The PDK used here is ASAP7 with modified .lib files: the timing, capacitance and power values were changed, while the .lef, .gds and wire RC files are unchanged. All results below are for the modified .lib, and differ from what the original PDK gives.

[src/rtl/pipe_hazard_ctrl_pkg.sv]
// pipe_hazard_ctrl_pkg: shared constants and types for the pipeline sequencer
package pipe_hazard_ctrl_pkg;
  localparam logic [2:0] NO_EXP = 3'd0;
  localparam logic [2:0] EXP_INT = 3'd7;
  localparam logic ENABLE = 1'b1;
  localparam logic DISABLE = 1'b0;
  localparam logic WE_ENABLE_ = 1'b0;
  typedef enum logic {RUN, PEND} state_e;
  typedef enum logic [1:0] {EVT_NONE, EVT_EXC, EVT_ERET, EVT_INT} evt_e;
endpackage

[src/rtl/pipe_hazard_ctrl_hazard_detect.sv]
// pipe_hazard_ctrl_hazard_detect: load-use compare between the ID sources and the EX load destination
module pipe_hazard_ctrl_hazard_detect
  import pipe_hazard_ctrl_pkg::*;
#(
  parameter int REG_W = 5
) (
  input  logic             id_en,
  input  logic [REG_W-1:0] id_ra_addr,
  input  logic [REG_W-1:0] id_rb_addr,
  input  logic             id_ra_use,
  input  logic             id_rb_use,
  input  logic             ex_en,
  input  logic [REG_W-1:0] ex_dst_addr,
  input  logic             ex_gpr_we_,
  input  logic             ex_is_load,
  output logic             load_use
);
  // r0 is hardwired zero, so a load targeting it never creates a dependency
  always_comb begin
    load_use = id_en & ex_en & ex_is_load & (ex_gpr_we_ == WE_ENABLE_) & (ex_dst_addr != '0) &
               ((id_ra_use & (id_ra_addr == ex_dst_addr)) | (id_rb_use & (id_rb_addr == ex_dst_addr)));
  end
endmodule

[src/rtl/pipe_hazard_ctrl.sv]
// pipe_hazard_ctrl: per-stage stall/flush, load-use bubbles, PC redirect and exception context
module pipe_hazard_ctrl
  import pipe_hazard_ctrl_pkg::*;
#(
  parameter int              ADDR_W     = 30,
  parameter int              REG_W      = 5,
  parameter int              EXP_W      = 3,
  parameter logic [ADDR_W-1:0] EXC_VECTOR = '0
) (
  input  logic              clk,
  input  logic              reset,
  input  logic              if_busy,
  input  logic              mem_busy,
  input  logic              id_en,
  input  logic [REG_W-1:0]  id_ra_addr,
  input  logic [REG_W-1:0]  id_rb_addr,
  input  logic              id_ra_use,
  input  logic              id_rb_use,
  input  logic              ex_en,
  input  logic [REG_W-1:0]  ex_dst_addr,
  input  logic              ex_gpr_we_,
  input  logic              ex_is_load,
  input  logic              br_taken,
  input  logic [ADDR_W-1:0] br_addr,
  input  logic              mem_en,
  input  logic [ADDR_W-1:0] mem_pc,
  input  logic [EXP_W-1:0]  mem_exp_code,
  input  logic              mem_eret,
  input  logic              int_req,
  output logic              if_stall,
  output logic              id_stall,
  output logic              ex_stall,
  output logic              mem_stall,
  output logic              if_flush,
  output logic              id_flush,
  output logic              ex_flush,
  output logic              mem_flush,
  output logic              pc_load,
  output logic [ADDR_W-1:0] new_pc,
  output logic [ADDR_W-1:0] epc,
  output logic [EXP_W-1:0]  exp_cause,
  output logic              int_en
);
  state_e            state_q, state_d;
  evt_e              pend_kind_q, pend_kind_d, evt, take_kind;
  logic [ADDR_W-1:0] pend_pc_q, pend_pc_d, epc_q, epc_d, take_pc;
  logic [EXP_W-1:0]  pend_code_q, pend_code_d, exp_cause_q, exp_cause_d, evt_code, take_code;
  logic              int_en_q, int_en_d;
  logic              load_use, gs, take, lu_go, br_go;

  pipe_hazard_ctrl_hazard_detect #(.REG_W(REG_W)) u_hazard_detect (
    .id_en      (id_en),
    .id_ra_addr (id_ra_addr),
    .id_rb_addr (id_rb_addr),
    .id_ra_use  (id_ra_use),
    .id_rb_use  (id_rb_use),
    .ex_en      (ex_en),
    .ex_dst_addr(ex_dst_addr),
    .ex_gpr_we_ (ex_gpr_we_),
    .ex_is_load (ex_is_load),
    .load_use   (load_use)
  );

  // Prioritise MEM events and pick either the live event or the one latched during a bus wait
  always_comb begin
    gs = if_busy | mem_busy;
    evt = (mem_en & (mem_exp_code != EXP_W'(NO_EXP))) ? EVT_EXC :
          (mem_en & mem_eret) ? EVT_ERET :
          (int_req & int_en_q & mem_en) ? EVT_INT : EVT_NONE;
    evt_code = (evt == EVT_EXC) ? mem_exp_code : EXP_W'(EXP_INT);
    take_kind = (state_q == PEND) ? pend_kind_q : evt;
    take_pc = (state_q == PEND) ? pend_pc_q : mem_pc;
    take_code = (state_q == PEND) ? pend_code_q : evt_code;
    take = ~reset & ~gs & (take_kind != EVT_NONE);
    lu_go = ~reset & ~gs & ~take & load_use;
    br_go = ~reset & ~gs & ~take & ~load_use & br_taken;
  end

  // Bus wait freezes everything; events beat load-use, which beats branches
  always_comb begin
    if_stall = (~reset & gs) | lu_go;
    id_stall = ~reset & gs;
    ex_stall = ~reset & gs;
    mem_stall = ~reset & gs;
    if_flush = take | br_go;
    id_flush = take | lu_go;
    ex_flush = take;
    mem_flush = take;
    pc_load = take | br_go;
    new_pc = take ? ((take_kind == EVT_ERET) ? epc_q : EXC_VECTOR) : br_go ? br_addr : '0;
  end

  // Defer events across bus waits and update the exception context when one is taken
  always_comb begin
    state_d = state_q;
    pend_kind_d = pend_kind_q;
    pend_pc_d = pend_pc_q;
    pend_code_d = pend_code_q;
    epc_d = epc_q;
    exp_cause_d = exp_cause_q;
    int_en_d = int_en_q;
    if (state_q == RUN && gs && evt != EVT_NONE) begin
      state_d = PEND;
      pend_kind_d = evt;
      pend_pc_d = mem_pc;
      pend_code_d = evt_code;
    end
    if (state_q == PEND && !gs) begin
      state_d = RUN;
      pend_kind_d = EVT_NONE;
    end
    if (take && take_kind != EVT_ERET) begin
      epc_d = take_pc;
      exp_cause_d = take_code;
      int_en_d = DISABLE;
    end
    if (take && take_kind == EVT_ERET) int_en_d = ENABLE;
  end

  // State and context registers
  always_ff @(posedge clk) begin
    if (reset) begin
      state_q <= RUN;
      pend_kind_q <= EVT_NONE;
      pend_pc_q <= '0;
      pend_code_q <= '0;
      epc_q <= '0;
      exp_cause_q <= '0;
      int_en_q <= ENABLE;
    end else begin
      state_q <= state_d;
      pend_kind_q <= pend_kind_d;
      pend_pc_q <= pend_pc_d;
      pend_code_q <= pend_code_d;
      epc_q <= epc_d;
      exp_cause_q <= exp_cause_d;
      int_en_q <= int_en_d;
    end
  end

  assign epc = epc_q;
  assign exp_cause = exp_cause_q;
  assign int_en = int_en_q;
endmodule

[config.mk]
export PLATFORM = asap7
export DESIGN_NAME = pipe_hazard_ctrl
export DESIGN_NICKNAME = d
export VERILOG_FILES = /design/src/rtl/pipe_hazard_ctrl_pkg.sv /design/src/rtl/pipe_hazard_ctrl_hazard_detect.sv /design/src/rtl/pipe_hazard_ctrl.sv
export SDC_FILE = /design/constraint.sdc
export NUM_CORES = 1
export LEC_CHECK = 0
export ABC_AREA = 1
export BUFFER_PORTS_ARGS = -buffer_cell BUFx2_ASAP7_75t_R
export CORE_MARGIN = 1.5
export CORE_UTILIZATION = 57
export CORNER = WC
export DETAILED_ROUTE_END_ITERATION = 10
export GPL_TIMING_DRIVEN = 0
export PLACE_DENSITY = 0.87
export REMOVE_ABC_BUFFERS = 1
export SLEW_MARGIN = 25
export SYNTH_ARGS = -nofsm -noshare
export SYNTH_HDL_FRONTEND = slang
export SYNTH_HIERARCHICAL = 1
export SYNTH_MINIMUM_KEEP_SIZE = 0
export SYNTH_SLANG_ARGS = --single-unit
export WC_NLDM_LIB_FILES = /design/modified/asap7sc7p5t_AO_RVT_SS_nldm_211120.lib /design/modified/asap7sc7p5t_INVBUF_RVT_SS_nldm_220122.lib /design/modified/asap7sc7p5t_OA_RVT_SS_nldm_211120.lib /design/modified/asap7sc7p5t_SIMPLE_RVT_SS_nldm_211120.lib /design/modified/asap7sc7p5t_SEQ_RVT_SS_nldm_220123.lib
[constraint.sdc]
# times in ps, capacitances in fF
create_clock -name clk -period 410 [get_ports clk]
set_input_delay 61.5 -clock clk [delete_from_list [all_inputs] [get_ports clk]]
set_output_delay 61.5 -clock clk [all_outputs]
set_load 2 [all_outputs]
[asap7_excerpts/config.mk]
# From asap7/config.mk (excerpt)
# A value set with ?= is a default, which the design's own settings replace.
export DONT_USE_CELLS          = *x1p*_ASAP7* *xp*_ASAP7*
export DONT_USE_CELLS          += SDF* ICG*
export MIN_ROUTING_LAYER       ?= M2
export MIN_CLK_ROUTING_LAYER   ?= M4
export MAX_ROUTING_LAYER       ?= M7
[asap7_excerpts/tech.lef]
# From asap7/lef/asap7_tech_1x_201209.lef (excerpt)
LAYER M1
  TYPE ROUTING ;
  DIRECTION VERTICAL ;
  PITCH 0.036 ;
  WIDTH 0.018 ;
END M1
LAYER M2
  TYPE ROUTING ;
  DIRECTION HORIZONTAL ;
  WIDTH 0.018 ;
  PITCH 0.045 0.036 ;
END M2
LAYER M3
  TYPE ROUTING ;
  DIRECTION VERTICAL ;
  PITCH 0.036 ;
  WIDTH 0.018 ;
END M3
LAYER M4
  TYPE ROUTING ;
  DIRECTION HORIZONTAL ;
  PITCH 0.048 ;
  WIDTH 0.024 ;
END M4
LAYER M5
  TYPE ROUTING ;
  DIRECTION VERTICAL ;
  PITCH 0.048 ;
  WIDTH 0.024 ;
END M5
LAYER M6
  TYPE ROUTING ;
  DIRECTION HORIZONTAL ;
  PITCH 0.064 ;
  WIDTH 0.032 ;
END M6
LAYER M7
  TYPE ROUTING ;
  DIRECTION VERTICAL ;
  PITCH 0.064 ;
  WIDTH 0.032 ;
  TYPE ROUTING ;
  DIRECTION VERTICAL ;
END M7
# From asap7/lef/asap7sc7p5t_28_R_1x_220121a.lef (excerpt)
SITE asap7sc7p5t
  CLASS CORE ;
  SIZE 0.054 BY 0.270 ;
END asap7sc7p5t
[asap7_excerpts/setRC.tcl]
# From asap7/setRC.tcl (excerpt)
# kohm/um and fF/um, for estimates until the routed wires are extracted.
set_layer_rc -layer M2 -resistance 4.62311E-02 -capacitance 1.84542E-01
set_layer_rc -layer M3 -resistance 3.63251E-02 -capacitance 1.53955E-01
set_layer_rc -layer M4 -resistance 2.03083E-02 -capacitance 1.89434E-01
set_layer_rc -layer M5 -resistance 1.93005E-02 -capacitance 1.71593E-01
set_layer_rc -layer M6 -resistance 1.18619E-02 -capacitance 1.76146E-01
set_layer_rc -layer M7 -resistance 1.25311E-02 -capacitance 1.47030E-01
set_wire_rc -signal -resistance 3.23151E-02 -capacitance 1.73323E-01
set_wire_rc -clock -resistance 5.13971E-02 -capacitance 1.44549E-01
[asap7_excerpts/modified/cells.lib]
/* Modified .lib (not the original ASAP7 values) */
/* Excerpt of the modified library that the flow read. Cells: for some kinds of gate, the type with
   the most instances after synthesis of run 1. Some cells of the worst setup path after layout of
   run 1 are included. Some of that path's arcs have their delay table, with only the index points
   near the path's slews and loads. Further tables are examples, with their first few index points
   only. All files have the units and conditions of the first. Other cells, attributes and tables
   are omitted. */
/* /design/modified/asap7sc7p5t_AO_RVT_SS_nldm_211120.lib (modified) */
library (asap7sc7p5t_AO_RVT_SS_nldm_211120) {
  delay_model : table_lookup;
  capacitive_load_unit (1,ff);
  leakage_power_unit : "1pW";
  time_unit : "1ps";
  voltage_unit : "1V";
  input_threshold_pct_fall : 50;
  input_threshold_pct_rise : 50;
  nom_voltage : 0.63;
  output_threshold_pct_fall : 50;
  output_threshold_pct_rise : 50;
  slew_lower_threshold_pct_fall : 10;
  slew_lower_threshold_pct_rise : 10;
  slew_upper_threshold_pct_fall : 90;
  slew_upper_threshold_pct_rise : 90;
  lu_table_template (delay_template_7x7_x1) {
    variable_1 : input_net_transition;
    variable_2 : total_output_net_capacitance;
  }
  power_lut_template (power_template_7x7_x1) {
    variable_1 : input_transition_time;
    variable_2 : total_output_net_capacitance;
  }
  cell (AOI211x1_ASAP7_75t_R) {
    area : 0.17496;
    pin (Y) {
      direction : output;
      function : "(!A1 * !B * !C) + (!A2 * !B * !C)";
      timing () {
        related_pin : "A2";
        timing_sense : negative_unate;
        timing_type : combinational;
        cell_rise (delay_template_7x7_x1) {
          index_1 ("5, 10");
          index_2 ("1.44, 2.88");
          values ( \
            "14.7506, 22.281", \
            "15.4739, 23.0402" \
          );
        }
      }
    }
    pin (A1) {
      direction : input;
      capacitance : 0.608585;
    }
    pin (A2) {
      direction : input;
      capacitance : 0.67429;
    }
    pin (B) {
      direction : input;
      capacitance : 0.656093;
    }
    pin (C) {
      direction : input;
      capacitance : 0.723527;
    }
  }
  cell (AOI21x1_ASAP7_75t_R) {
    area : 0.11664;
    leakage_power () {
      value : 2351.4;
    }
    pin (Y) {
      direction : output;
      function : "(!A1 * !B) + (!A2 * !B)";
      internal_power () {
        related_pin : "B";
        when : "(!A1 * !A2)";
        rise_power (power_template_7x7_x1) {
          index_1 ("5, 10, 20");
          index_2 ("0.36, 0.72, 1.44");
          values ( \
            "0.1846, 0.18686, 0.189059", \
            "0.181418, 0.182617, 0.185729", \
            "0.177747, 0.178927, 0.180302" \
          );
        }
      }
    }
    pin (A1) {
      direction : input;
      capacitance : 0.82356;
    }
    pin (A2) {
      direction : input;
      capacitance : 0.708282;
    }
    pin (B) {
      direction : input;
      capacitance : 0.85308;
    }
  }
}
/* /design/modified/asap7sc7p5t_INVBUF_RVT_SS_nldm_220122.lib (modified) */
library (asap7sc7p5t_INVBUF_RVT_SS_nldm_211120) {
  lu_table_template (delay_template_7x7_x1) {
    variable_1 : input_net_transition;
    variable_2 : total_output_net_capacitance;
  }
  cell (BUFx12f_ASAP7_75t_R) {
    area : 0.26244;
    pin (Y) {
      direction : output;
      function : "A";
      timing () {
        related_pin : "A";
        timing_sense : positive_unate;
        timing_type : combinational;
        cell_fall (delay_template_7x7_x1) {
          index_1 ("10, 20");
          index_2 ("5.76, 11.52");
          values ( \
            "21.4188, 24.334", \
            "24.4098, 27.3337" \
          );
        }
      }
    }
    pin (A) {
      direction : input;
      capacitance : 1.9147;
    }
  }
  cell (BUFx2_ASAP7_75t_R) {
    area : 0.0729;
    leakage_power () {
      value : 2791.13;
    }
    pin (Y) {
      direction : output;
      function : "A";
    }
    pin (A) {
      direction : input;
      capacitance : 0.44572;
    }
  }
  cell (BUFx3_ASAP7_75t_R) {
    area : 0.08748;
    pin (Y) {
      direction : output;
      function : "A";
      timing () {
        related_pin : "A";
        timing_sense : positive_unate;
        timing_type : combinational;
        cell_rise (delay_template_7x7_x1) {
          index_1 ("10, 20");
          index_2 ("1.44, 2.88");
          values ( \
            "19.6432, 22.8007", \
            "22.8002, 25.9368" \
          );
        }
      }
    }
    pin (A) {
      direction : input;
      capacitance : 0.517182;
    }
  }
  cell (INVx1_ASAP7_75t_R) {
    area : 0.04374;
    leakage_power () {
      value : 975.878;
    }
    pin (Y) {
      direction : output;
      function : "!A";
      timing () {
        related_pin : "A";
        timing_sense : negative_unate;
        timing_type : combinational;
        cell_rise (delay_template_7x7_x1) {
          index_1 ("5, 10, 20");
          index_2 ("0.72, 1.44, 2.88");
          values ( \
            "6.95522, 10.2363, 16.7151", \
            "8.19385, 11.4976, 17.9838", \
            "10.647, 14.0202, 20.5209" \
          );
        }
      }
    }
    pin (A) {
      direction : input;
      capacitance : 0.491951;
    }
  }
}
/* /design/modified/asap7sc7p5t_OA_RVT_SS_nldm_211120.lib (modified) */
library (asap7sc7p5t_OA_RVT_SS_nldm_211120) {
  lu_table_template (delay_template_7x7_x1) {
    variable_1 : input_net_transition;
    variable_2 : total_output_net_capacitance;
  }
  power_lut_template (power_template_7x7_x1) {
    variable_1 : input_transition_time;
    variable_2 : total_output_net_capacitance;
  }
  cell (OAI21x1_ASAP7_75t_R) {
    area : 0.11664;
    leakage_power () {
      value : 1871.03;
    }
    pin (Y) {
      direction : output;
      function : "(!A1 * !A2) + (!B)";
      timing () {
        related_pin : "A2";
        timing_sense : negative_unate;
        timing_type : combinational;
        cell_rise (delay_template_7x7_x1) {
          index_1 ("5, 10, 20");
          index_2 ("0.72, 1.44");
          values ( \
            "11.4134, 14.9244", \
            "12.4437, 15.9567", \
            "14.3739, 17.9042" \
          );
        }
      }
      internal_power () {
        related_pin : "B";
        when : "(!A1 * A2)";
        rise_power (power_template_7x7_x1) {
          index_1 ("5, 10, 20");
          index_2 ("0.72, 1.44, 2.88");
          values ( \
            "0.148378, 0.150235, 0.151864", \
            "0.145741, 0.147594, 0.15022", \
            "0.142184, 0.14468, 0.14643" \
          );
        }
      }
    }
    pin (A1) {
      direction : input;
      capacitance : 0.781462;
    }
    pin (A2) {
      direction : input;
      capacitance : 0.664519;
    }
    pin (B) {
      direction : input;
      capacitance : 0.887346;
    }
  }
}
/* /design/modified/asap7sc7p5t_SIMPLE_RVT_SS_nldm_211120.lib (modified) */
library (asap7sc7p5t_SIMPLE_RVT_SS_nldm_211120) {
  lu_table_template (delay_template_7x7_x1) {
    variable_1 : input_net_transition;
    variable_2 : total_output_net_capacitance;
  }
  cell (AND2x2_ASAP7_75t_R) {
    area : 0.08748;
    leakage_power () {
      value : 1761.6;
    }
    pin (Y) {
      direction : output;
      function : "(A * B)";
      timing () {
        related_pin : "A";
        timing_sense : positive_unate;
        timing_type : combinational;
        cell_rise (delay_template_7x7_x1) {
          index_1 ("5, 10, 20");
          index_2 ("1.44, 2.88, 5.76");
          values ( \
            "16.999, 20.4074, 26.4108", \
            "17.8556, 21.2624, 27.2699", \
            "19.4293, 22.8254, 28.8311" \
          );
        }
      }
    }
    pin (A) {
      direction : input;
      capacitance : 0.313247;
    }
    pin (B) {
      direction : input;
      capacitance : 0.343272;
    }
  }
  cell (NAND2x1_ASAP7_75t_R) {
    area : 0.08748;
    leakage_power () {
      value : 764.925;
    }
    pin (Y) {
      direction : output;
      function : "(!A) + (!B)";
    }
    pin (A) {
      direction : input;
      capacitance : 0.795413;
    }
    pin (B) {
      direction : input;
      capacitance : 0.795022;
    }
  }
  cell (NAND3x2_ASAP7_75t_R) {
    area : 0.2916;
    pin (Y) {
      direction : output;
      function : "(!A) + (!B) + (!C)";
      timing () {
        related_pin : "A";
        timing_sense : negative_unate;
        timing_type : combinational;
        cell_fall (delay_template_7x7_x1) {
          index_1 ("20, 40, 80");
          index_2 ("1.44, 2.88");
          values ( \
            "11.3811, 14.0888", \
            "14.2673, 17.9205", \
            "17.738, 22.789" \
          );
        }
      }
    }
    pin (A) {
      direction : input;
      capacitance : 2.12183;
    }
    pin (B) {
      direction : input;
      capacitance : 2.07197;
    }
    pin (C) {
      direction : input;
      capacitance : 1.89739;
    }
  }
  cell (NOR2x1_ASAP7_75t_R) {
    area : 0.08748;
    leakage_power () {
      value : 2150.52;
    }
    pin (Y) {
      direction : output;
      function : "(!A * !B)";
      timing () {
        related_pin : "A";
        timing_sense : negative_unate;
        timing_type : combinational;
        cell_rise (delay_template_7x7_x1) {
          index_1 ("5, 10");
          index_2 ("0.72, 1.44, 2.88");
          values ( \
            "9.62184, 12.8304, 19.1775", \
            "10.748, 13.9804, 20.3536" \
          );
        }
      }
    }
    pin (A) {
      direction : input;
      capacitance : 0.723958;
    }
    pin (B) {
      direction : input;
      capacitance : 0.735854;
    }
  }
  cell (OR4x1_ASAP7_75t_R) {
    area : 0.10206;
    leakage_power () {
      value : 1652.72;
    }
    pin (Y) {
      direction : output;
      function : "(A) + (B) + (C) + (D)";
      timing () {
        related_pin : "A";
        timing_sense : positive_unate;
        timing_type : combinational;
        cell_rise (delay_template_7x7_x1) {
          index_1 ("5, 10");
          index_2 ("0.72, 1.44, 2.88");
          values ( \
            "11.5999, 14.5363, 20.1618", \
            "12.7276, 15.6645, 21.3206" \
          );
        }
      }
    }
    pin (A) {
      direction : input;
      capacitance : 0.570608;
    }
    pin (B) {
      direction : input;
      capacitance : 0.525176;
    }
    pin (C) {
      direction : input;
      capacitance : 0.521029;
    }
    pin (D) {
      direction : input;
      capacitance : 0.540694;
    }
  }
  cell (XOR2x2_ASAP7_75t_R) {
    area : 0.16038;
    leakage_power () {
      value : 3719.43;
    }
    pin (Y) {
      direction : output;
      function : "(A * !B) + (!A * B)";
      timing () {
        related_pin : "A";
        timing_sense : positive_unate;
        timing_type : combinational;
        when : "!B";
        cell_rise (delay_template_7x7_x1) {
          index_1 ("5, 10");
          index_2 ("1.44, 2.88");
          values ( \
            "21.3818, 25.3338", \
            "22.3246, 26.2682" \
          );
        }
      }
    }
    pin (A) {
      direction : input;
      capacitance : 0.872673;
    }
    pin (B) {
      direction : input;
      capacitance : 0.928191;
    }
  }
}
/* /design/modified/asap7sc7p5t_SEQ_RVT_SS_nldm_220123.lib (modified) */
library (asap7sc7p5t_SEQ_RVT_SS_nldm_220123) {
  lu_table_template (delay_template_7x7) {
    variable_1 : input_net_transition;
    variable_2 : total_output_net_capacitance;
  }
  power_lut_template (passive_power_template_7x1) {
    variable_1 : input_transition_time;
  }
  cell (DFFHQNx1_ASAP7_75t_R) {
    area : 0.2916;
    leakage_power () {
      value : 3683.44;
    }
    pin (QN) {
      direction : output;
      function : "IQN";
    }
    pin (CLK) {
      direction : input;
      capacitance : 0.35731;
      internal_power () {
        when : "(!D * !QN)";
        fall_power (passive_power_template_7x1) {
          index_1 ("5, 10");
          values ( \
            "0.234677, 0.233583" \
          );
        }
      }
    }
    pin (D) {
      direction : input;
      capacitance : 0.419781;
    }
    ff (IQN,IQNN) {
      clocked_on : "CLK";
      next_state : "!D";
    }
  }
  cell (DFFHQNx3_ASAP7_75t_R) {
    area : 0.32076;
    pin (QN) {
      direction : output;
      function : "IQN";
      timing () {
        related_pin : "CLK";
        timing_sense : non_unate;
        timing_type : rising_edge;
        cell_fall (delay_template_7x7) {
          index_1 ("20, 40, 80");
          index_2 ("2.88, 5.76");
          values ( \
            "116.972, 129.671", \
            "124.061, 136.747", \
            "134.958, 147.653" \
          );
        }
      }
    }
    pin (CLK) {
      direction : input;
      capacitance : 0.357979;
    }
    pin (D) {
      direction : input;
      capacitance : 0.420032;
    }
    ff (IQN,IQNN) {
      clocked_on : "CLK";
      next_state : "!D";
    }
  }
}
# results with the modified .lib
# Yosys cells after proc, flatten, opt, wreduce, memory -nomap -nowiden

Index checks and enable logic that the tools add are counted.

Register bits after elaboration: 70
Logic and storage cells: 63

Equal/unequal tests: 5
Mux-type cells: 10
Bitwise logic cells: 29
Reductions and logical operators: 12

Operators by type and width:

| cell               | count |
|---|---|
| $mux 30            | 4 |
| $and 1x1->1        | 18 |
| $eq 5x5->1         | 2 |
| $mux 2             | 4 |
| $mux 3             | 2 |
| $not 1->1          | 6 |
| $logic_and 1x1->1  | 5 |
| $or 1x1->1         | 5 |
| $reduce_bool 5->1  | 1 |
| $reduce_bool 2->1  | 2 |
| $reduce_or 2->1    | 2 |
| $reduce_bool 3->1  | 1 |
| $eq 2x1->1 const B | 1 |
| $eq 2x2->1 const B | 1 |
| $ne 2x2->1 const B | 1 |
| $logic_not 1->1    | 1 |

# Longest topological paths before layout

Gate-level depths: netlist of run 1.

Word-level depth: 14
Mapped depth: 11
Depth with buffers taken out: 8

# Hierarchy

The synthesis of run 1 kept the hierarchy.

By module, submodules not included:

| module                         | instances | cells each | area an instance (µm²) | sequential area each (µm²) |
|---|---|---|---|---|
| pipe_hazard_ctrl               | 1         | 521        | 65.712                 | 20.412 |
| pipe_hazard_ctrl_hazard_detect | 1         | 31         | 3.339                  | 0.000 |

# Worst setup path after synthesis of run 1

No wires, ideal clock.

Path kind: register -> output
Start point: register int_en_q (netlist: int_en)
End point: output pc_load
Arrival time: 241.9 ps
Data required time: 348.5 ps
Setup slack: 106.6 ps
Stages on the path, launching flop included: 10
Path buffers: 3
Cell sequence: DFFHQNx1 > NOR2x1 > NAND2x1 > AOI21x1 > AOI21x1 > BUFx6f > AOI21x1 > AO21x1 > BUFx2 > BUFx2

Word-level cells in the longest chain between the ends: 13

RTL lines:

| what                         | RTL line                | source |
|---|---|---|
| from (decl)                  | pipe_hazard_ctrl.sv:48  | `logic int_en_q, int_en_d;` |
| from (signal assigned)       | pipe_hazard_ctrl.sv:137 | `int_en_q <= int_en_d;` |
| $and 1x1->1 (*) (2 in a row) | pipe_hazard_ctrl.sv:69  | `(int_req & int_en_q & mem_en) ? EVT_INT : EVT_NONE;` |
| $mux 2 (*)                   | pipe_hazard_ctrl.sv:69  |  |
| $mux 2 (*)                   | pipe_hazard_ctrl.sv:68  | `(mem_en & mem_eret) ? EVT_ERET :` |
| $mux 2 (*)                   | pipe_hazard_ctrl.sv:67  | `evt = (mem_en & (mem_exp_code != EXP_W'(NO_EXP))) ? EVT_EXC :` |
| $mux 2 (*)                   | pipe_hazard_ctrl.sv:71  | `take_kind = (state_q == PEND) ? pend_kind_q : evt;` |
| $reduce_bool 2->1 (*)        | pipe_hazard_ctrl.sv:74  | `take = ~reset & ~gs & (take_kind != EVT_NONE);` |
| $and 1x1->1 (*)              | pipe_hazard_ctrl.sv:74  |  |
| net ex_flush                 | pipe_hazard_ctrl.sv:36  | `output logic ex_flush,` |
| $not 1->1                    | pipe_hazard_ctrl.sv:76  | `br_go = ~reset & ~gs & ~take & ~load_use & br_taken;` |
| $and 1x1->1 (3 in a row)     | pipe_hazard_ctrl.sv:76  |  |
| $or 1x1->1 (*)               | --                      |  |
| to (decl)                    | pipe_hazard_ctrl.sv:38  | `output logic pc_load,` |

The timed path passes the listed nets; every way through them passes the cells marked *.

# Final worst setup path of run 1

Start point: register state_q
End point: output new_pc[12]

Word-level cells in the longest chain between the ends: 9
Elaborated cells on any way between the ends: 11
Classes of those cells: eq/ne (1); mux (4); bitwise (5); reduce/logical (1)

RTL lines:

| what                     | RTL line                | source |
|---|---|---|
| from (decl)              | pipe_hazard_ctrl.sv:44  | `state_e state_q, state_d;` |
| from (signal assigned)   | pipe_hazard_ctrl.sv:131 | `state_q <= state_d;` |
| $mux 2 (*)               | pipe_hazard_ctrl.sv:71  |  |
| $reduce_bool 2->1        | pipe_hazard_ctrl.sv:74  |  |
| $and 1x1->1              | pipe_hazard_ctrl.sv:74  |  |
| $not 1->1                | pipe_hazard_ctrl.sv:76  |  |
| $and 1x1->1 (3 in a row) | pipe_hazard_ctrl.sv:76  |  |
| $mux 30                  | pipe_hazard_ctrl.sv:90  | `new_pc = take ? ((take_kind == EVT_ERET) ? epc_q : EXC_VECTOR) : br_go ? br_addr : '0;` |
| $mux 30 (*)              | pipe_hazard_ctrl.sv:90  |  |
| to (decl)                | pipe_hazard_ctrl.sv:39  | `output logic [ADDR_W-1:0] new_pc,` |

Mark *: on every way between the ends. The rest lies on a longest branch, timed or not.

# The excerpt's cells in the synthesized netlist of run 1

Instances and area:

| cell                          | count | area of all instances (µm²) |
|---|---|---|
| AOI21x1                       | 78    | 9.098 |
| INVx1                         | 78    | 3.412 |
| DFFHQNx1                      | 70    | 20.412 |
| OAI21x1                       | 65    | 7.582 |
| NAND2x1                       | 36    | 3.149 |
| BUFx2                         | 33    | 2.406 |
| NOR2x1                        | 20    | 1.750 |
| BUFx3                         | 12    | 1.050 |
| XOR2x2                        | 7     | 1.123 |
| BUFx12f                       | 4     | 1.050 |
| AND2x2                        | 4     | 0.350 |
| AOI211x1                      | 1     | 0.175 |
| OR4x1                         | 1     | 0.102 |
| types not in the excerpt (11) | 143   | 17.394 |
| total                         | 552   | 69.051 |

# Worst setup path after layout of run 1, arc by arc

With extracted wires. A load is pins plus wire; the timer also models wire resistance, so a delay can differ from the table's value at that load.

Path kind: register -> output
Clock arrival at the launching flip-flop: 71.4 ps

Arcs:

| cell     | timing arc | transitions | wire delay to the input (ps) | input slew (ps) | output load (fF) | arc delay (ps) |
|---|---|---|---|---|---|---|
| DFFHQNx3 | CLK->QN    | rise->fall  | 0.0                          | 25.1            | 3.81             | 122.8 |
| BUFx6f   | A->Y       | fall->fall  | 0.2                          | 57.5            | 2.95             | 33.7 |
| BUFx6f   | A->Y       | fall->fall  | 0.2                          | 11.8            | 2.05             | 20.9 |
| AOI211x1 | A2->Y      | fall->rise  | 0.3                          | 9.0             | 2.79             | 22.3 |
| NAND3x2  | A->Y       | rise->fall  | 0.2                          | 40.7            | 1.65             | 14.8 |
| BUFx6f   | A->Y       | fall->fall  | 0.1                          | 17.4            | 4.43             | 24.6 |
| BUFx12f  | A->Y       | fall->fall  | 1.0                          | 13.4            | 8.00             | 22.5 |
| BUFx12f  | A->Y       | fall->fall  | 3.2                          | 16.7            | 4.88             | 22.9 |
| OAI21x1  | A2->Y      | fall->rise  | 0.5                          | 10.2            | 0.99             | 13.8 |
| BUFx3    | A->Y       | rise->rise  | 0.2                          | 19.4            | 2.30             | 24.4 |

Arrival time: 400.3 ps
Data required time: 348.5 ps
Setup slack: -51.8 ps

# results with the modified .lib
==> out/metrics.yaml, run 1 <==
sta:
  timing.final.crit_share_pct: 113
  relSlewSlack_pct: 70.6
  final.setup_skew_ps: 5.37
  worst_slew_pin_slew_ps: 94.1
  final_critical_path_setup_slack_ps: -51.8
  max_clock_freq_ghz: 2.17
  setup_failing_eps_final: 41
  setup_repair_after_global_routing_missed_its_margin: "true"
  timing.setup.tns_ps: -1430
  final.min_clock_period_ps: 462
  timing_max_transition_violations_final: 0
  final_hold_viol_count: 0
critical_path:
  reg2reg_setup_slack_ps: -17
  max_fo_critical_path: 6
  critical_path.reg2reg.endpoint: "epc[19]"
  arrival_time_at_the_worst_endpoint_ps: 400
  timing.rr.start: "state_q"
  worstPathRequired_ps: 349
  worst_r2r_path_depth: 13
  timing.setup.critical_path_class: "flop to primary output"
  timing.critical_path.from_type: "flop"
  endpoint_kind: "primary output"
placed_design:
  placement.cell_area_um2: 78.8
  post-dp-hpwl_um: 1190
  place.gp.congestion: 0.546
  number_of_i_o_port_buffers: 164
  dpl_worst_slack_ps: -153
worst_hold_path:
  worst_hold_path_type: "primary input to flop"
  whs_endpoint: "pend_pc_q[24]"
  hold_path_depth: 2
  startpoint_of_the_most_critical_hold_path: "mem_pc[24]"
floorplan:
  ios: 165
  floorplan.initialDensity_pct: 58.3
  die_h_um: 14.0
  core.rowCount: 40
  fp.dieArea_um2: 196
  coreArea_um2: 118
  die_width_um: 14.0
drt:
  routed-wl-m3_um: 821
  route.detailed.wl_per_inst_um: 2.07
  wl_m4_um: 201
  final_antenna_net_count: 0
  via_per_inst: 6.68
  wirelength_m2_um: 547
  wirelength_routed_um: 1650
  dr_total_vias: 5295
  drt_iter0_drc: 82
  drc_violation_count_after_routing: 0
  detail_route.first_pass.iterations: 2
synth:
  synth-main-ff-cell: "DFFHQNx1_ASAP7_75t_R"
  netlist.top_cell.by_area: "DFFHQNx1_ASAP7_75t_R"
  syn_area_per_cell_um2: 0.125
  synth_area_leaders: "DFFHQNx1_ASAP7_75t_R (30%), AOI21x1_ASAP7_75t_R (13%), OAI21x1_ASAP7_75t_R (11%), OA21x2_ASAP7_75t_R (9.5%), NAND3x1_ASAP7_75t_R (7.7%)"
  synth.ff_latch_count: 70
  register_area_share_after_synthesis_pct: 29.6
  synthesized_instance_count: 552
  synthesis.area_um2: 69.1
  synth-async-reset-ratio_pct: 0
  synth_commonest_cells: "AOI21x1_ASAP7_75t_R (78), INVx1_ASAP7_75t_R (78), DFFHQNx1_ASAP7_75t_R (70)"
  synth.yosys.warnings: 33
  synthDominantCellAreaShare_pct: 29.6
  yosysUniqueCellTypes: 24
grt:
  overflow: 0
  grt_start_max_net_pins: 36
  grt_pass1_wl_um: 2570
  groute.usage.overall_pct: 10.2
  number_of_global_route_vias_before_repair: 5211
cells_and_area:
  layout-drive-gt1-share_pct: 46.4
  filler_cell_count: 495
  finalCoreUtilization_pct: 74.9
  flow.area_growth_from_synthesis_pct: 28.4
  antenna-diode-count: 0
  multi_input_area_um2: 37.9
  number_of_nets_in_the_final_layout: 800
  postLayoutCellArea_um2: 88.7
  register_area_um2: 20.4
status:
  violations_in_the_final_reports: "negative setup slack"
  run_status: "finished with violations"
power:
  total_power_uw: 400
  static-leakage-power_uw: 1.64
  power_density_nw_per_um2: 4510
  worst_ir_drop_vdd_uv: 3480
cts:
  cts-buffers-inserted: 9
  clock_tree.root_cell: "BUFx4_ASAP7_75t_R"
  path_clk_slew_ps: 29
  max-clock-path-buffers: 2
  holdBufCountCts: 0
  numClockSinks: 70
  cts_tree: "done"
  htree_levels: 3
  insertion_delay_ps: 74
job:
  maxCapViolations: 0
## how the worst max path moves through the flow
stage               startpoint         end  slack, ps  cells past startpoint
floorplan              state_q      epc[0]       -429                      6
finish                 state_q  new_pc[12]        -52                      9
detailed placement       reset  new_pc[14]       -153                     11
global placement       state_q     epc[25]       -598                      5
global route           state_q  new_pc[12]        -67                      9
CTS                    state_q  new_pc[14]        -49                      9
## power breakdown
part	leakage [uW]	internal [uW]	total, uW	switching [uW]
logic	1.37	94.1	189	93.3
registers	0.223	97.9	108	9.45
clock network	0.0463	53.9	104	50.0
## critical path, cell delays in order (launching register included)
cell	delay (ps)
DFFHQNx3_ASAP7_75t_R	123
BUFx6f_ASAP7_75t_R	34
BUFx6f_ASAP7_75t_R	21
AOI211x1_ASAP7_75t_R	22
NAND3x2_ASAP7_75t_R	15
BUFx6f_ASAP7_75t_R	25
BUFx12f_ASAP7_75t_R	23
BUFx12f_ASAP7_75t_R	23
OAI21x1_ASAP7_75t_R	14
BUFx3_ASAP7_75t_R	24
## logic make-up after synthesis
group	share of synthesized area (%)
XOR/XNOR	1.63
buffers and inverters	17.5
AND/OR/NAND/NOR	16.0
flip-flops	29.6
AO/OA/AOI/OAI	35.3
## metrics by stage
stage,std cells,hold WS [ps]
2_1_floorplan,475,59.0
3_3_place_gp,719,64.6
3_5_place_dp,742,67.1
4_1_cts,787,8.55
5_1_grt,793,3.62
6_report,793,10.0
## area by class of cell
class	count	share of cell area (%)
multi-input cells	323	42.7
flip-flops and latches	70	23.1
well taps	80	2.63
inverters	82	4.26
repair buffers	221	25.2
clock inverters	4	0.362
repair inverters	1	0.0658
clock buffers	12	1.69
## layer usage
metal  vias up  GRT usage, %  share of wire (%)
M5           0          3.56                4.6
M2        2804          19.5                 33
M3         342          21.5                 50
M1        2061             -                  -
M4          88          4.85                 12
M7           -             0                  0
M6           0             0                  0
## cell usage in the layout, fill, tap and decap left out, drive strengths merged
| cell type | n |
|---|---|
| AND2 | 5 |
| NAND3 | 33 |
| XOR2 | 7 |
| AOI22 | 1 |
| OA21 | 64 |
| AOI211 | 1 |
| BUF | 233 |
| OAI21 | 65 |
| OR4 | 1 |
| AND4 | 1 |
| AO21 | 10 |
| NOR2 | 21 |
| INV | 87 |
| AOI21 | 78 |
| NAND2 | 36 |
| DFFHQN | 70 |
## registers in the layout, summed over array words and instances, names as in the netlist
| register | cells |
|---|---|
| pend_kind_q | 2 |
| epc | 30 |
| pend_pc_q | 30 |
| exp_cause | 3 |
| pend_code_q | 3 |
| state_q | 1 |
| int_en | 1 |
## what timing repair did
action	CTS	global route
gates cloned	7	2
pin swaps	9	3
endpoints found under the setup margin	51	58
setup buffers	22	4
gates resized for setup	79	13
(Power assumes the default switching activity.)
==> run 2: changes to the inputs <==
--- a/config.mk
+++ b/config.mk
@@ -13,6 +13,7 @@
 export DETAILED_ROUTE_END_ITERATION = 10
 export GPL_TIMING_DRIVEN = 0
 export PLACE_DENSITY = 0.87
+export RECOVER_POWER = 100
 export REMOVE_ABC_BUFFERS = 1
 export SLEW_MARGIN = 25
 export SYNTH_ARGS = -nofsm -noshare
==> constraint.sdc (replaced) <==
# times in ps, capacitances in fF
create_clock -name clk -period 548 [get_ports clk]
set_input_delay 82.2 -clock clk [delete_from_list [all_inputs] [get_ports clk]]
set_output_delay 82.2 -clock clk [all_outputs]
set_load 2 [all_outputs]
# results with the modified .lib
==> run 2 against run 1 <==
  * The flow now finishes without violations
  * Combinational power decreased by 44%
  * Final cell count fell by 4.0%
  * Clock power is 25% lower
  * Largest power group unchanged
  * Sequential power decreased by 26%
  * Clock skew fell by 0.27 ps
  * Via count decreased by 6.3%
  * Highest routed layer unchanged
  * Critical path depth grew 1
  * Clock-buffer cell count unchanged
  * First-iteration DRC count down 26%
  * Setup slack improved by 72 ps
  * Die area unchanged
==> out/metrics.yaml, run 2 (synthesized netlist as in run 1, its figures left out) <==
power:
  internal_power_uw: 158
  comb_power_share_pct: 40.1
  power.switching_fraction_pct: 39.4
  static-leakage-power_uw: 1.27
  switchingPower_uw: 104
  power.share.clock_pct: 29.4
  seq_power_share_pct: 30.5
  worst_ir_drop_vdd_uv: 2110
  power_density_nw_per_um2: 3290
cells_and_area:
  register_area_um2: 20.4
  stdcell_count: 761
  multi_input_area_um2: 36.6
  layout_commonest_cell: "BUFx2_ASAP7_75t_R"
  layout-drive-gt1-share_pct: 42.3
  antenna-diode-count: 0
  number_of_nets_in_the_final_layout: 768
  filler_cell_count: 584
  most-common-layout-cells: "BUFx2_ASAP7_75t_R (176), INVx1_ASAP7_75t_R (79), AOI21x1_ASAP7_75t_R (78)"
  flow.area_growth_from_synthesis_pct: 15.9
  postLayoutCellArea_um2: 80.0
placed_design:
  number_of_i_o_port_buffers: 164
  numPlacedInstances: 742
  dpl_worst_slack_ps: -56.2
  placement.cell_area_um2: 78.8
  place.gp.congestion: 0.546
  post-dp-hpwl_um: 1190
sta:
  timing_max_transition_violations_final: 0
  setup_failing_eps_final: 0
  timing.setup.tns_ps: 0
  max_clock_freq_ghz: 1.89
  timing.final.crit_share_pct: 96.3
  worst_slew_pin_slew_ps: 184
  setup_repair_after_global_routing_missed_its_margin: "false"
  final_hold_viol_count: 0
  final.setup_skew_ps: 5.10
  final.min_clock_period_ps: 528
  relSlewSlack_pct: 42.6
  final_critical_path_setup_slack_ps: 20.0
  whs_ps: 31.3
critical_path:
  arrival_time_at_the_worst_endpoint_ps: 446
  timing.critical_path.from: "state_q"
  timing.critical_path.from_type: "flop"
  critical_path.reg2reg.endpoint: "epc[19]"
  critical_path_depth: 10
  worst_r2r_path_depth: 11
  timing.setup.critical_path_class: "flop to primary output"
  worst-path-buf-inv: 6
  max_fo_critical_path: 23
  reg2reg_setup_slack_ps: 34
  slowest_stage: "DFFHQNx3_ASAP7_75t_R"
  crit_family: "buffers and inverters"
  worstPathRequired_ps: 466
  worst_setup_path_endpoint: "new_pc[24]"
  endpoint_kind: "primary output"
  timing.rr.start: "state_q"
  cp_slowest_stage_delay_ps: 119
  worstPathCellList: "BUFx12f, INVx2, AOI21x1, AOI21x1, BUFx2, BUFx6f, BUFx4f, NAND3x1, OAI21x1, BUFx2"
cts:
  cts_tree: "done"
  cts-buffers-inserted: 9
  path_clk_slew_ps: 28
  holdBufCountCts: 0
  numClockSinks: 70
  insertion_delay_ps: 73
  max-clock-path-buffers: 2
  clock_tree.root_cell: "BUFx4_ASAP7_75t_R"
  htree_levels: 3
grt:
  m3_usage_pct: 18.9
  overflow: 0
  grt_pass1_wl_um: 2340
  global_route.peak_usage_layer: "M3"
  global_route.usage.m2_pct: 17.5
  groute.usage.overall_pct: 9.16
  number_of_global_route_vias_before_repair: 4942
  gr-usage-m4_pct: 4.79
  grt_start_max_net_pins: 36
drt:
  dr_total_vias: 4964
  wirelength_routed_um: 1450
  route.detailed.wl_per_inst_um: 1.91
  drt_iter0_drc: 61
  via_per_inst: 6.52
  drc_violation_count_after_routing: 0
  final_antenna_net_count: 0
  detail_route.first_pass.iterations: 4
floorplan:
  die_width_um: 14.0
  coreArea_um2: 118
  ios: 165
  floorplan.initialDensity_pct: 58.3
  core.rowCount: 40
  die_h_um: 14.0
  fp.dieArea_um2: 196
status:
  run_status: "completed"
worst_hold_path:
  hold_path_depth: 2
  worst_hold_path_type: "primary input to flop"
job:
  maxCapViolations: 0
-- run 2: repair_timing --
| item | CTS | global route |
|---|---|---|
| setup buffers | 3 | 0 |
| endpoints found under the setup margin | 27 | 12 |
| gates resized for setup | 3 | 2 |
-- run 2: worst min-delay path by stage --
stage	startpoint	to	slack, ps
after floorplan	pend_code_q[1]	pend_code_q[1]	63
after global placement	pend_code_q[1]	pend_code_q[1]	65
after detailed placement	pend_code_q[1]	pend_code_q[1]	67
after CTS	mem_pc[24]	pend_pc_q[24]	29
after global routing	mem_pc[20]	pend_pc_q[20]	25
final	mem_pc[9]	pend_pc_q[9]	31
-- run 2: layout make-up --
cell class,instances,area share [%]
Multi-Input combinational cell,323,45.8
Clock buffer,12,1.88
Tap cell,80,2.91
Timing Repair Buffer,190,18.9
Clock inverter,4,0.401
Sequential cell,70,25.5
Inverter,82,4.59
-- run 2: routing by layer --
metal | vias up | part of all wire (%) | wire length [um]
M2 | 2581 | 34 | 494
M3 | 293 | 48 | 700
M5 | 0 | 5.2 | 76
M1 | 2006 | - | -
M7 | - | 0 | 0
M6 | 0 | 0 | 0
M4 | 84 | 13 | 183
-- run 2: power by group through the flow --
stage / sequential [uW] / clock [uW] / combinational (uW)
floorplan: 88.0 / 0 / 64.7
global placement: 90.0 / 0 / 89.0
detailed placement: 85.1 / 0 / 105
CTS: 80.3 / 78.3 / 111
global route: 81.0 / 82.6 / 112
finish: 80.3 / 77.5 / 106
-- run 2: worst reg2reg max path, delay by kind of cell (launching register included) --
family | cells | stage delay [ps]
buffers and inverters | 7 | 310
DFF | 1 | 119
AOI/OAI and AO/OA | 3 | 42
and+or+nand+nor | 1 | 24
-- run 2: metrics by stage --
| step | util (%) | power (uW) |
|---|---|---|
| after detailed placement | 66.6 | 190 |
| after global placement | 63.3 | 179 |
| after floorplan | - | 153 |
| after global routing | 67.6 | 276 |
| after CTS | 68.5 | 270 |
| final | 67.6 | 263 |
==> run 3: changes to the inputs <==
--- a/config.mk
+++ b/config.mk
@@ -8,11 +8,11 @@
 export ABC_AREA = 1
 export BUFFER_PORTS_ARGS = -buffer_cell BUFx2_ASAP7_75t_R
 export CORE_MARGIN = 1.5
-export CORE_UTILIZATION = 57
+export CORE_UTILIZATION = 53
 export CORNER = WC
 export DETAILED_ROUTE_END_ITERATION = 10
 export GPL_TIMING_DRIVEN = 0
-export PLACE_DENSITY = 0.87
+export PLACE_DENSITY = 0.82
 export RECOVER_POWER = 100
 export REMOVE_ABC_BUFFERS = 1
 export SLEW_MARGIN = 25
==> constraint.sdc (replaced) <==
# times in ps, capacitances in fF
create_clock -name clk -period 510 [get_ports clk]
set_input_delay 76.5 -clock clk [delete_from_list [all_inputs] [get_ports clk]]
set_output_delay 76.5 -clock clk [all_outputs]
set_load 2 [all_outputs]
# results with the modified .lib
==> run 3 against run 2 <==
  * Clock power increased by 18%
  * Die area increased by 5.9%
  * Combinational power increased by 8%
  * Clock skew decreased by 1.3 ps
  * Non-clock buffer count increased by 1
  * Final cell count increased by 0.26%
  * Largest cell class unchanged
==> out/metrics.yaml, run 3 (synthesized netlist as in run 1, its figures left out) <==
status:
  run_status: "completed"
grt:
  groute.usage.overall_pct: 8.61
  m3_usage_pct: 17.0
  global_route.peak_usage_layer: "M2"
  overflow: 0
  grt_pass1_wl_um: 2350
  gr-usage-m4_pct: 4.45
  global_route.usage.m2_pct: 17.4
  number_of_global_route_vias_before_repair: 4973
  grt_start_max_net_pins: 36
sta:
  final.min_clock_period_ps: 487
  setup_failing_eps_final: 0
  max_clock_freq_ghz: 2.05
  final_hold_viol_count: 0
  timing.final.crit_share_pct: 95.5
  final.setup_skew_ps: 3.84
  timing.setup.tns_ps: 0
  setup_repair_after_global_routing_missed_its_margin: "false"
  relSlewSlack_pct: 58.7
  worst_slew_pin_slew_ps: 132
  timing_max_transition_violations_final: 0
floorplan:
  floorplan.initialDensity_pct: 54.7
  core.rowCount: 41
  ios: 165
  die_width_um: 14.4
  coreArea_um2: 126
  fp.dieArea_um2: 208
  die_h_um: 14.4
critical_path:
  worstPathCellList: "BUFx3, BUFx16f, BUFx6f, CKINVDCx6p67, NAND2x2, AOI211x1, NAND3x2, BUFx6f, BUFx6f, OAI21x1, BUFx2"
  timing.critical_path.from_type: "primary input"
  worst_r2r_path_depth: 10
  worstPathRequired_ps: 434
  endpoint_kind: "primary output"
  most_used_cell_cp: "BUFx6f_ASAP7_75t_R"
  timing.setup.critical_path_class: "primary input to primary output"
  reg2reg_setup_slack_ps: 36
  timing.critical_path.from: "reset"
  timing.rr.start: "state_q"
  critical_path.reg2reg.endpoint: "epc[25]"
  arrival_time_at_the_worst_endpoint_ps: 410
  cp_slowest_stage_delay_ps: 40
  slowest_stage: "BUFx3_ASAP7_75t_R"
  max_fo_critical_path: 35
worst_hold_path:
  startpoint_of_the_most_critical_hold_path: "mem_pc[17]"
  whs_endpoint: "pend_pc_q[17]"
  worst_hold_path_type: "primary input to flop"
  hold_path_depth: 2
cells_and_area:
  number_of_nets_in_the_final_layout: 769
  register_area_um2: 20.4
  filler_cell_count: 664
  multi_input_area_um2: 36.8
  antenna-diode-count: 0
  finalCoreUtilization_pct: 64.2
  layout-drive-gt1-share_pct: 42.6
  layout_commonest_cell: "BUFx2_ASAP7_75t_R"
  most-common-layout-cells: "BUFx2_ASAP7_75t_R (174), INVx1_ASAP7_75t_R (79), AOI21x1_ASAP7_75t_R (78)"
  flow.area_growth_from_synthesis_pct: 17.3
placed_design:
  post-dp-hpwl_um: 1200
  place.gp.congestion: 0.551
  number_of_i_o_port_buffers: 164
drt:
  dr_total_vias: 4892
  route.detailed.wl_per_inst_um: 1.89
  via_per_inst: 6.41
  final_antenna_net_count: 0
  drc_violation_count_after_routing: 0
  wirelength_routed_um: 1440
  detail_route.first_pass.iterations: 2
  drt_iter0_drc: 64
cts:
  insertion_delay_ps: 72
  path_clk_slew_ps: 25
  cts_tree: "done"
  holdBufCountCts: 0
  numClockSinks: 70
  cts-buffers-inserted: 9
  max-clock-path-buffers: 2
  clock_tree.root_cell: "BUFx4_ASAP7_75t_R"
  htree_levels: 3
power:
  worst_ir_drop_vdd_uv: 1600
  static-leakage-power_uw: 1.30
  power_density_nw_per_um2: 3610
  total_power_uw: 292
job:
  maxCapViolations: 0
## run 3: cell count changes in the layout (fill, tap and decap cells not counted), sizes merged
cell	before	now
CKINVDC	0	1
INV	86	82
BUF	202	205
## run 3: worst max path at each step
| stage | cells past startpoint | slack, ps | endpoint |
|---|---|---|---|
| after floorplan | 6 | -329 | epc[0] |
| after global placement | 5 | -495 | epc[2] |
| after detailed placement | 11 | -101 | new_pc[8] |
| after CTS | 11 | 0.2 | new_pc[16] |
| after global routing | 11 | 4 | new_pc[23] |
| final | 11 | 23 | new_pc[25] |
## run 3: area by class of cell
type	count	area share [%]
multi-input cells	323	45.5
flip-flops and latches	70	25.2
repair buffers	191	19.1
clock inverters	1	0.108
inverters	82	4.84
clock buffers	14	2.32
well taps	82	2.95
## run 3: per-layer routing
metal | wire length, um | vias up
M1 | - | 2006
M2 | 534 | 2550
M3 | 678 | 261
M4 | 152 | 75
M5 | 77 | 0
M6 | 0 | 0
M7 | 0 | -
## run 3: repair_timing
action	CTS	global route
setup buffers	1	2
pin swaps	0	1
setup endpoints to repair	34	19
gates resized for setup	6	5
## run 3: power by group
part | internal, uW | leakage (uW) | switching, uW
combinational | 49.5 | 1.02 | 64.6
sequential | 78.7 | 0.223 | 7.28
clock | 53.1 | 0.0525 | 37.9
total | 181 | 1.30 | 110
## run 3: stage by stage
step                      hold WS, ps  worst slack, ps  cells  instance area (um2)
final                            27.3             23.1    763                 81.0
after global routing             21.1             3.75    763                 81.0
after CTS                        25.7            0.167    761                 81.3
after detailed placement         67.0             -101    745                 79.1
after global placement           64.7             -495    721                 75.0
after floorplan                  63.4             -329    475                 60.6
## run 3: worst max-delay path, delay by kind of cell
family,cells,cell delay [ps]
AOI/OAI and AO/OA,2,28
buffers and inverters,7,227
and+or+nand+nor,2,64
